--- src/rtl/regfile_sequencer.sv ---
// regfile_sequencer: Moore control FSM that sequences register-file, ALU and bus control for a 10-bit instruction set.
// Ports: CLKb/RSTb (async active-low reset); EXEC/INSTR capture an instruction in T0;
// ENW/WRA write port; ENR0/RDA0 and ENR1/RDA1 read ports; EXTRN, ALOAD, ALU_OP, GLOAD, GOUT datapath
// controls; DONE/ERR completion pulses; BUSY high outside T0.
// Optional macro REGSEQ_RETIRE_CNT_EN adds parameter CNT_W and output RETIRED (count of legal retired instructions).
module regfile_sequencer #(
  parameter int IW = 10
`ifdef REGSEQ_RETIRE_CNT_EN
  , parameter int CNT_W = 16
`endif
) (
  input  logic          CLKb,
  input  logic          RSTb,
  input  logic          EXEC,
  input  logic [IW-1:0] INSTR,
  output logic          ENW,
  output logic [1:0]    WRA,
  output logic          ENR0,
  output logic [1:0]    RDA0,
  output logic          ENR1,
  output logic [1:0]    RDA1,
  output logic          EXTRN,
  output logic          ALOAD,
  output logic [2:0]    ALU_OP,
  output logic          GLOAD,
  output logic          GOUT,
  output logic          DONE,
  output logic          ERR,
  output logic          BUSY
`ifdef REGSEQ_RETIRE_CNT_EN
  , output logic [CNT_W-1:0] RETIRED
`endif
);
  typedef enum logic [1:0] {T0, T1, T2, T3} state_t;
  state_t state_q, state_d;
  logic [IW-1:0] ir_q, ir_d;
  logic [1:0] rx, ry;
  logic [3:0] op;
  logic is_load, is_copy, is_alu, is_ill, t1, t2, t3;
  logic unused;
  always_comb begin
    rx      = ir_q[9:8];
    ry      = ir_q[7:6];
    op      = ir_q[3:0];
    unused  = ^ir_q[5:4];
    is_load = op == 4'b0000;
    is_copy = op == 4'b0001;
    is_ill  = op[3];
    is_alu  = !op[3] && op[2:1] != 2'b00;
    t1      = state_q == T1;
    t2      = state_q == T2;
    t3      = state_q == T3;
    // Outputs depend only on state and IR; everything not driven in a state is 0.
    ENW     = (t1 && (is_load || is_copy)) || t3;
    WRA     = ENW ? rx : 2'b00;
    ENR0    = t1 && (is_copy || is_alu);
    RDA0    = !t1 ? 2'b00 : is_copy ? ry : is_alu ? rx : 2'b00;
    ENR1    = t2;
    RDA1    = t2 ? ry : 2'b00;
    EXTRN   = t1 && is_load;
    ALOAD   = t1 && is_alu;
    // Opcodes 0010..0111 map onto ALU functions 000..101.
    ALU_OP  = t2 ? op[2:0] - 3'd2 : 3'd0;
    GLOAD   = t2;
    GOUT    = t3;
    DONE    = (t1 && !is_alu) || t3;
    ERR     = t1 && is_ill;
    BUSY    = state_q != T0;
    ir_d    = (state_q == T0 && EXEC) ? INSTR : ir_q;
    state_d = state_q == T0 ? (EXEC ? T1 : T0) :
              state_q == T1 ? (is_alu ? T2 : T0) :
              state_q == T2 ? T3 : T0;
  end
`ifdef REGSEQ_RETIRE_CNT_EN
  logic [CNT_W-1:0] retired_q, retired_d;
  always_comb begin
    retired_d = retired_q + CNT_W'(DONE && !ERR);
    RETIRED   = retired_q;
  end
  always_ff @(posedge CLKb or negedge RSTb) begin
    if (!RSTb) retired_q <= '0;
    else retired_q <= retired_d;
  end
`endif
  always_ff @(posedge CLKb or negedge RSTb) begin
    if (!RSTb) begin
      state_q <= T0;
      ir_q    <= '0;
    end else begin
      state_q <= state_d;
      ir_q    <= ir_d;
    end
  end
endmodule

--- config.mk ---
export PLATFORM = asap7
export DESIGN_NAME = regfile_sequencer
export DESIGN_NICKNAME = d
export VERILOG_FILES = /design/src/rtl/regfile_sequencer.sv
export SDC_FILE = /design/constraint.sdc
export NUM_CORES = 1
export LEC_CHECK = 0
export BUFFER_PORTS_ARGS = -buffer_cell BUFx4_ASAP7_75t_R
export CAP_MARGIN = 25
export CORE_MARGIN = 1.5
export CORE_UTILIZATION = 47
export CORNER = BC
export CTS_CLUSTER_DIAMETER = 15
export DETAILED_ROUTE_END_ITERATION = 6
export PLACE_DENSITY = 0.89
export SKIP_CTS_REPAIR_TIMING = 1
export SLEW_MARGIN = 20
export SYNTH_ARGS = -nofsm -noshare
export SYNTH_HDL_FRONTEND = slang
export SYNTH_SLANG_ARGS = --single-unit
--- constraint.sdc ---
# times in ps, capacitances in fF
create_clock -name CLKb -period 155 [get_ports CLKb]
set_input_delay 0 -clock CLKb [delete_from_list [all_inputs] [get_ports CLKb]]
set_output_delay 0 -clock CLKb [all_outputs]
set_load 2 [all_outputs]
==> results.json, run 1 <==
{
  "status": "finished with violations",
  "violations": "negative setup slack",
  "crit_chain": "BUFx6f -> OR3x1 -> AOI21x1 -> BUFx4f",
  "area_delta_synth_final_pct": 71.6,
  "leakagePower_nw": 9.92,
  "grt_pass1_wl_um": 330,
  "worst_r2r_endpoint": "ir_q[6]$_DFFE_PN0P_",
  "grt_pass1_vias": 739,
  "m4WireLength_um": 21,
  "tns_ps": -51.9,
  "min_path_cells": 3,
  "first_pass_iters": 2,
  "die_x_um": 7.52,
  "holdPathEnd": "ir_q[0]$_DFFE_PN0P_",
  "m2_usage_pct": 8.25,
  "start_kind": "register",
  "synthesis.area_um2": 9.59,
  "arrival_ps": 168,
  "drc": 0,
  "syn_inst": 71,
  "hold_start": "INSTR[0]",
  "tightest_slew_ps": 47.4,
  "p_per_area_nw_per_um2": 56900,
  "fp.dieArea_um2": 56.5,
  "hold_class": "in2reg",
  "cts_buffer_depth": 2,
  "endpoint_kind": "output pin",
  "io_buffers": 29,
  "insertion_delay_ps": 29,
  "final_cell_mix": "BUFx2, BUFx4",
  "die_h_um": 7.52,
  "ff_latch_area_um2": 3.79,
  "core-area_um2": 19.4,
  "antennaDiodeCount": 0,
  "setup_ws_ps": -12.9,
  "vias_per_cell": 5.28,
  "period_share_pct": 108,
  "grt_max_degree": 12,
  "fin_crit_ps": 168,
  "reg2reg_depth": 3,
  "wire_per_inst_um": 1.47,
  "synth-seq-cells": 10,
  "place.gp.congestion": 0.475,
  "layout-drive-gt1-share_pct": 56.7,
  "required_ps": 155,
  "drt_iter0_markers": 5,
  "fillers": 85,
  "grtUsagem4_pct": 1.94,
  "critPathKind": "reg2out",
  "rsz0062_at_grt": "true",
  "yosysSeqAreaShare_pct": 39.5,
  "num_rows": 16,
  "vdd_drop_max_mv": 16.8,
  "setup_violations": 9,
  "io-pin-count": 32,
  "critPathMaxStageDelay_ps": 60,
  "clock_sinks": 10,
  "pre_cts_ws_ps": 11.3,
  "grt.busiest_layer": "M3",
  "final_common_cell": "BUFx2",
  "vias": 876,
  "cts_buffers": 3,
  "fmax_mhz": 5960,
  "syn_area_per_cell_um2": 0.135,
  "critPathMaxFanout": 7,
  "clock-skew-final_ps": 1.78,
  "htree_levels": 1,
  "yosysWarningCount": 1,
  "grt_use_total_pct": 4.53,
  "m3_wirelength_um": 121,
  "max_slew_margin_pct": 85.2,
  "finalWirelength_um": 244,
  "final_nets": 148,
  "report.final.slew_viol_count": 0,
  "ant_nets": 0,
  "wl_m2_um": 87,
  "slowest_stage": "DFFASRHQNx1",
  "clk_pin_slew_ps": 15,
  "ys_types": 24,
  "cts_tree": "built",
  "timing.rr.start": "state_q[0]$_DFF_PN0_",
  "m3_usage_pct": 9.09,
  "reg2reg_setup_slack_ps": 13,
  "maxCapViolations": 0,
  "root_buffer": "BUFx2",
  "hold_violations": 0,
  "dpl.hpwl_um": 176,
  "multi_input_area_um2": 4.94,
  "initial_core_util_pct": 49.6,
  "grt-ovfl-total": 0
}
[cell usage after synthesis]
cell	instances	area, um^2
NOR2x1	10	0.875
OR2x2	1	0.0875
AO21x1	9	0.787
INVx2	1	0.0583
DFFASRHQNx1	10	3.79
INVx1	3	0.131
OR3x1	3	0.262
BUFx12f	1	0.262
INVx4	2	0.175
OA21x2	3	0.306
AND2x4	1	0.146
BUFx6f	1	0.146
AOI21x1	3	0.350
BUFx2	3	0.219
BUFx4f	1	0.117
AND2x2	2	0.175
TIEHIx1	1	0.0437
AO21x2	1	0.102
AND3x1	6	0.525
NAND2x1	5	0.437
AND3x4	1	0.204
NAND3x1	1	0.160
OAI21x1	1	0.117
AND4x2	1	0.117
[area by class of cell]
class,count,share of cell area (%)
inverter,6,2.21
tie,10,2.66
clock buffer,4,2.39
tap,32,5.67
multi-input combinational,48,30.0
timing repair buffer,56,34.0
sequential,10,23.0
[worst max-delay path, delay by kind of cell (launching register included)]
| kind | cells | cell delay, ps |
|---|---|---|
| AOI/OAI and AO/OA | 1 | 13 |
| buffers and inverters | 2 | 38 |
| DFF | 1 | 60 |
| and+or+nand+nor | 1 | 26 |
[sequential cells by signal (all words and copies together), names as in the netlist]
register  flops
ir_q          8
state_q       2
[where the power goes]
part | switching [mW] | total [mW] | internal (mW)
registers | 0.0602 | 0.226 | 0.166
logic | 0.276 | 0.622 | 0.346
clock network | 0.0348 | 0.0896 | 0.0547
[worst max path at each step]
stage	startpoint	to	slack [ps]	cells past startpoint
finish	state_q[0]$_DFF_PN0_	RDA0[0]	-13	4
global route	state_q[0]$_DFF_PN0_	RDA0[1]	-17	4
CTS	state_q[0]$_DFF_PN0_	RDA0[0]	-22	4
detailed placement	state_q[0]$_DFF_PN0_	RDA0[0]	11	4
global placement	state_q[0]$_DFF_PN0_	RDA0[1]	13	4
floorplan	state_q[1]$_DFF_PN0_	ir_q[0]$_DFFE_PN0P_	24	5
[per-stage QoR]
stage / hold slack (ps) / power (mW) / instances / util, % / instance area [um^2]
2_1_floorplan: -16.9 / 0.588 / 80 / - / 9.99
3_3_place_gp: 8.03 / 0.713 / 139 / 69.7 / 13.5
3_5_place_dp: 8.09 / 0.720 / 139 / 69.7 / 13.5
4_1_cts: -31.4 / 0.808 / 143 / 71.7 / 13.9
5_1_grt: 0.716 / 0.966 / 166 / 85.0 / 16.5
6_report: 0.750 / 0.937 / 166 / 85.0 / 16.5
[cell families (layout without fill, tap and decap cells)]
kind of cell / after synthesis / after routing / share of synthesized area, %
AOI/OAI and AO/OA: 17 / 17 / 17.3
buffers and inverters: 12 / 66 / 11.6
DFF: 10 / 10 / 39.5
other: 1 / 10 / 0.456
and+or+nand+nor: 31 / 31 / 31.2
[per-layer routing]
metal / vias to the layer above / part of all wire (%)
M5: 0 / 5.3
M3: 62 / 50
M2: 452 / 36
M6: 0 / 0
M7: - / 0
M4: 17 / 8.6
M1: 345 / -
(Power assumes the default switching activity.)
==> inputs of run 2 (changes only) <==
==> config.mk (replaced) <==
export PLATFORM = asap7
export DESIGN_NAME = regfile_sequencer
export DESIGN_NICKNAME = d
export VERILOG_FILES = /design/src/rtl/regfile_sequencer.sv
export SDC_FILE = /design/constraint.sdc
export NUM_CORES = 1
export LEC_CHECK = 0
export CAP_MARGIN = 25
export CORE_AREA = 0.5 0.5 4.6 4.8
export CORNER = BC
export CTS_CLUSTER_DIAMETER = 15
export DETAILED_ROUTE_END_ITERATION = 6
export DIE_AREA = 0 0 5.1 5.3
export DONT_BUFFER_PORTS = 1
export PLACE_DENSITY = 0.87
export SKIP_CTS_REPAIR_TIMING = 1
export SLEW_MARGIN = 20
export SYNTH_ARGS = -nofsm -noshare
export SYNTH_HDL_FRONTEND = slang
export SYNTH_SLANG_ARGS = --single-unit
export TNS_END_PERCENT = 50
==> run 2 against run 1 <==
Net effect: the run now ends clean; first-iteration DRC count increased by 140%; sequential cell count unchanged; sequential share of layout area increased by 4.7 points; global-route usage increased by 3.9 points; utilization decreased by 1.8 points; final cell count decreased by 12%; via count decreased by 6.3%; critical path depth unchanged; largest cell class is now multi-input combinational cells; highest routed layer unchanged.
==> results.json, run 2 (same netlist as run 1, synthesis figures left out) <==
{
  "io-pin-count": 32,
  "largest_reg_flops": 8,
  "finalWirelength_um": 204,
  "crit_family": "flip-flops",
  "drc": 0,
  "critPathMaxFanout": 4,
  "path_buf_inv": 2,
  "reg2reg_depth": 5,
  "wire_per_inst_um": 1.40,
  "reg_top3": "ir_q (8), state_q (2)",
  "m2_usage_pct": 17.3,
  "required_ps": 155,
  "first_pass_iters": 2,
  "fmax_mhz": 6450,
  "root_buffer": "BUFx2",
  "ant_nets": 0,
  "pre_cts_ws_ps": 13.8,
  "rsz0062_at_grt": "true",
  "leakagePower_nw": 7.08,
  "tns_ps": 0,
  "start_kind": "register",
  "p_per_area_nw_per_um2": 57500,
  "vdd_drop_max_mv": 13.0,
  "hold_class": "in2reg",
  "setup_ws_ps": 0.000847,
  "initial_core_util_pct": 58.5,
  "die_x_um": 5.10,
  "layout-drive-gt1-share_pct": 49.1,
  "final_cell_mix": "BUFx2, NOR2x1, DFFASRHQNx1, TIEHIx1, BUFx3",
  "io_buffers": 0,
  "endpoint": "RDA0[0]",
  "antennaDiodeCount": 0,
  "htree_levels": 1,
  "critPathMaxStageDelay_ps": 48,
  "grt-ovfl-total": 0,
  "cts_tree": "built",
  "die_h_um": 5.30,
  "clk_pin_slew_ps": 13,
  "endpoint_kind": "output pin",
  "crit_cells": 4,
  "place_area_um2": 10.7,
  "grtUsagem4_pct": 3.36,
  "arrival_ps": 155,
  "grt_pass1_wl_um": 258,
  "insertion_delay_ps": 28,
  "vias": 821,
  "crit_start": "state_q[0]$_DFF_PN0_",
  "fillers": 75,
  "critPathKind": "reg2out",
  "core-area_um2": 16.4,
  "max_slew_margin_pct": 85.9,
  "fin_crit_ps": 155,
  "setup_violations": 0,
  "final_nets": 131,
  "clock-skew-final_ps": 1.42,
  "num_rows": 15,
  "final_area_um2": 13.6,
  "drt_iter0_markers": 12,
  "status": "finished clean",
  "grt_use_total_pct": 8.48,
  "cts_buffer_depth": 2,
  "m3_usage_pct": 15.5,
  "crit_chain": "BUFx3 -> BUFx6f -> OR3x1 -> AOI21x1",
  "worst_r2r_endpoint": "ir_q[3]$_DFFE_PN0P_",
  "hold_start": "EXEC",
  "grt.busiest_layer": "M2",
  "hold_violations": 0,
  "regMostFlops": "ir_q",
  "report.final.slew_viol_count": 0,
  "final_common_cell": "BUFx2",
  "clock_sinks": 10,
  "timing.rr.start": "state_q[1]$_DFF_PN0_",
  "grt_pass1_vias": 635,
  "final_core_util_pct": 83.2,
  "grt_max_degree": 12,
  "cts_buffers": 3,
  "place.gp.congestion": 0.490,
  "maxCapViolations": 0,
  "dpl.hpwl_um": 138,
  "reg2reg_setup_slack_ps": 5,
  "fp.dieArea_um2": 27.0,
  "period_share_pct": 100,
  "slowest_stage": "DFFASRHQNx1",
  "area_delta_synth_final_pct": 42.2,
  "tightest_slew_ps": 45.1,
  "vias_per_cell": 5.62
}
==> run 2: cell count changes in the layout (fill, tap and decap cells not counted), sizes merged <==
| cell | before | now |
|---|---|---|
| BUF | 60 | 42 |
==> run 2: area by class of cell <==
type,count,area [um^2],share of cell area [%]
clock buffer,3,0.219,1.60
inverter,6,0.365,2.67
multi-input combinational,48,4.83,35.4
sequential,10,3.79,27.8
tap,30,0.875,6.41
tie,10,0.437,3.21
timing repair buffer,39,3.13,23.0
==> run 2: worst min-delay path: stages <==
cell,delay [ps]
BUFx2,12
NAND3x1,13
AO21x1,18
==> run 2: routing by layer <==
layer / part of all wire, % / vias to the layer above / wire, um
M7: 0 / - / 0
M6: 0 / 0 / 0
M5: 4.9 / 0 / 10
M4: 12 / 18 / 24
M3: 51 / 65 / 105
M2: 31 / 428 / 63
M1: - / 310 / -
==> run 2: worst min path at each step <==
stage,to,cells after the start
final,ir_q[3]$_DFFE_PN0P_,3
after global routing,ir_q[8]$_DFFE_PN0P_,4
after CTS,ir_q[8]$_DFFE_PN0P_,0
after detailed placement,ir_q[8]$_DFFE_PN0P_,0
after global placement,ir_q[8]$_DFFE_PN0P_,0
after floorplan,ir_q[0]$_DFFE_PN0P_,0
==> run 2: where the power goes <==
group / internal [mW] / switching (mW)
Sequential: 0.166 / 0.0570
Clock: 0.0261 / 0.0310
Combinational: 0.253 / 0.252
Total: 0.445 / 0.340
==> run 2: stage by stage <==
| stage | hold WS, ps | cells | power, mW |
|---|---|---|---|
| 2_1_floorplan | -16.9 | 80 | 0.588 |
| 3_3_place_gp | -16.7 | 111 | 0.608 |
| 3_5_place_dp | -16.8 | 111 | 0.614 |
| 4_1_cts | -48.9 | 114 | 0.671 |
| 5_1_grt | 4.79 | 146 | 0.807 |
| 6_report | 4.39 | 146 | 0.785 |
==> inputs of run 3 (changes only) <==
--- a/config.mk
+++ b/config.mk
@@ -13,6 +13,7 @@
 export DIE_AREA = 0 0 5.1 5.3
 export DONT_BUFFER_PORTS = 1
 export PLACE_DENSITY = 0.87
+export SETUP_SLACK_MARGIN = 5.0
 export SKIP_CTS_REPAIR_TIMING = 1
 export SLEW_MARGIN = 20
 export SYNTH_ARGS = -nofsm -noshare
==> run 3 against run 2 <==
Net effect: maximum frequency decreased by 0.22%; global-route usage unchanged; total power increased by 2.1%; worst setup slack got worse by 0.35 ps; clock skew increased by 0.087 ps; sequential share of layout area decreased by 0.50 points; the flow now finishes with violations (negative setup slack); critical path depth unchanged; die area unchanged; via count increased by 2.9%.
==> results.json, run 3 (same netlist as run 1, synthesis figures left out) <==
{
  "hold_class": "in2reg",
  "clk_pin_slew_ps": 13,
  "final_cell_mix": "BUFx2, DFFASRHQNx1, TIEHIx1",
  "fillers": 70,
  "finalWirelength_um": 197,
  "slowest_stage": "DFFASRHQNx1",
  "initial_core_util_pct": 58.5,
  "antennaDiodeCount": 0,
  "vias_per_cell": 5.79,
  "largest_reg_flops": 8,
  "cts_buffers": 3,
  "fp.dieArea_um2": 27.0,
  "die_h_um": 5.30,
  "vias": 845,
  "grt-ovfl-total": 0,
  "wire_per_inst_um": 1.35,
  "reg_top3": "ir_q (8), state_q (2)",
  "violations": "negative setup slack",
  "first_pass_iters": 2,
  "io-pin-count": 32,
  "ant_nets": 0,
  "die_x_um": 5.10,
  "report.final.slew_viol_count": 0,
  "tns_ps": -0.554,
  "clock-skew-final_ps": 1.51,
  "root_buffer": "BUFx2",
  "tightest_slew_ps": 46.1,
  "period_share_pct": 100,
  "vdd_drop_max_mv": 12.9,
  "cts_buffer_depth": 2,
  "fin_crit_ps": 155,
  "critPathMaxFanout": 4,
  "dpl.hpwl_um": 138,
  "clock_sinks": 10,
  "endpoint_kind": "output pin",
  "timing.hold.ws_ps": 2.93,
  "core-area_um2": 16.4,
  "required_ps": 155,
  "rsz0062_at_grt": "true",
  "stdcell_count": 146,
  "area_delta_synth_final_pct": 44.8,
  "hold_violations": 0,
  "drt_iter0_markers": 15,
  "critPathKind": "reg2out",
  "total_power_mw": 0.801,
  "io_buffers": 0,
  "insertion_delay_ps": 29,
  "grt_pass1_vias": 635,
  "start_kind": "register",
  "crit_chain": "BUFx3 -> BUFx6f -> OR3x1 -> AOI21x1",
  "fmax_mhz": 6440,
  "cts_tree": "built",
  "critPathMaxStageDelay_ps": 49,
  "path_buf_inv": 2,
  "max_slew_margin_pct": 85.6,
  "layout-drive-gt1-share_pct": 51.7,
  "crit_family": "flip-flops",
  "grt_pass1_wl_um": 258,
  "htree_levels": 1,
  "maxCapViolations": 0,
  "num_rows": 15,
  "regMostFlops": "ir_q",
  "arrival_ps": 155,
  "final_nets": 131,
  "grt_use_total_pct": 8.48,
  "drc": 0,
  "place.gp.congestion": 0.490,
  "status": "finished with violations",
  "setup_violations": 2,
  "p_per_area_nw_per_um2": 57700,
  "final_core_util_pct": 84.7,
  "setup_ws_ps": -0.347,
  "grt_max_degree": 12,
  "final_common_cell": "BUFx2",
  "placedCellCount": 111,
  "leakagePower_nw": 7.33
}
## run 3: path summary, 6_finish.rpt
path,from,endpoint,slack [ps],cells after the start
worst max-delay path,state_q[0]$_DFF_PN0_,RDA0[0],-0.3,4
worst min-delay path,EXEC,ir_q[3]$_DFFE_PN0P_,3,3
worst max register to register,state_q[0]$_DFF_PN0_,ir_q[6]$_DFFE_PN0P_,12,4
worst min register to register,ir_q[1]$_DFFE_PN0P_,state_q[1]$_DFF_PN0_,62,2
max in group asynchronous,RSTb,state_q[0]$_DFF_PN0_,139,4
min in group asynchronous,RSTb,ir_q[8]$_DFFE_PN0P_,4,4
## run 3: layout make-up
| cell class | instances | area (um^2) | share of cell area (%) |
|---|---|---|---|
| clock buffer | 3 | 0.219 | 1.57 |
| inverter | 6 | 0.379 | 2.73 |
| multi-input combinational | 48 | 5.00 | 36.0 |
| sequential | 10 | 3.79 | 27.3 |
| tap | 30 | 0.875 | 6.30 |
| tie | 10 | 0.437 | 3.15 |
| timing repair buffer | 39 | 3.19 | 23.0 |
## run 3: layer usage
metal	track usage (%)	share of wire (%)	wire, um	vias to the layer above
M7	0	0	0	-
M1	-	-	-	310
M3	15.5	51	101	68
M2	17.3	34	67	449
M4	3.36	9.1	18	18
M5	5.99	5.1	10	0
M6	0	0	0	0
## run 3: per-stage QoR
step | area, um^2 | setup slack, ps
after detailed placement | 10.7 | 13.8
final | 13.9 | -0.347
after CTS | 10.9 | -17.0
after global placement | 10.7 | 15.4
after global routing | 13.9 | -3.53
after floorplan | 9.99 | 24.2
## run 3: worst reg2reg max path, stage delays in order, from the launching register on
cell and delay (ps):
DFFASRHQNx1 49, BUFx3 21, NAND3x1 24, OA21x2 24, BUFx2 12
## run 3: where the power goes
part / switching [mW] / internal [mW] / total, mW / leakage [nW]
Combinational: 0.254 / 0.258 / 0.512 / 6.04
Sequential: 0.0653 / 0.166 / 0.232 / 1.16
Clock: 0.0313 / 0.0261 / 0.0574 / 0.130
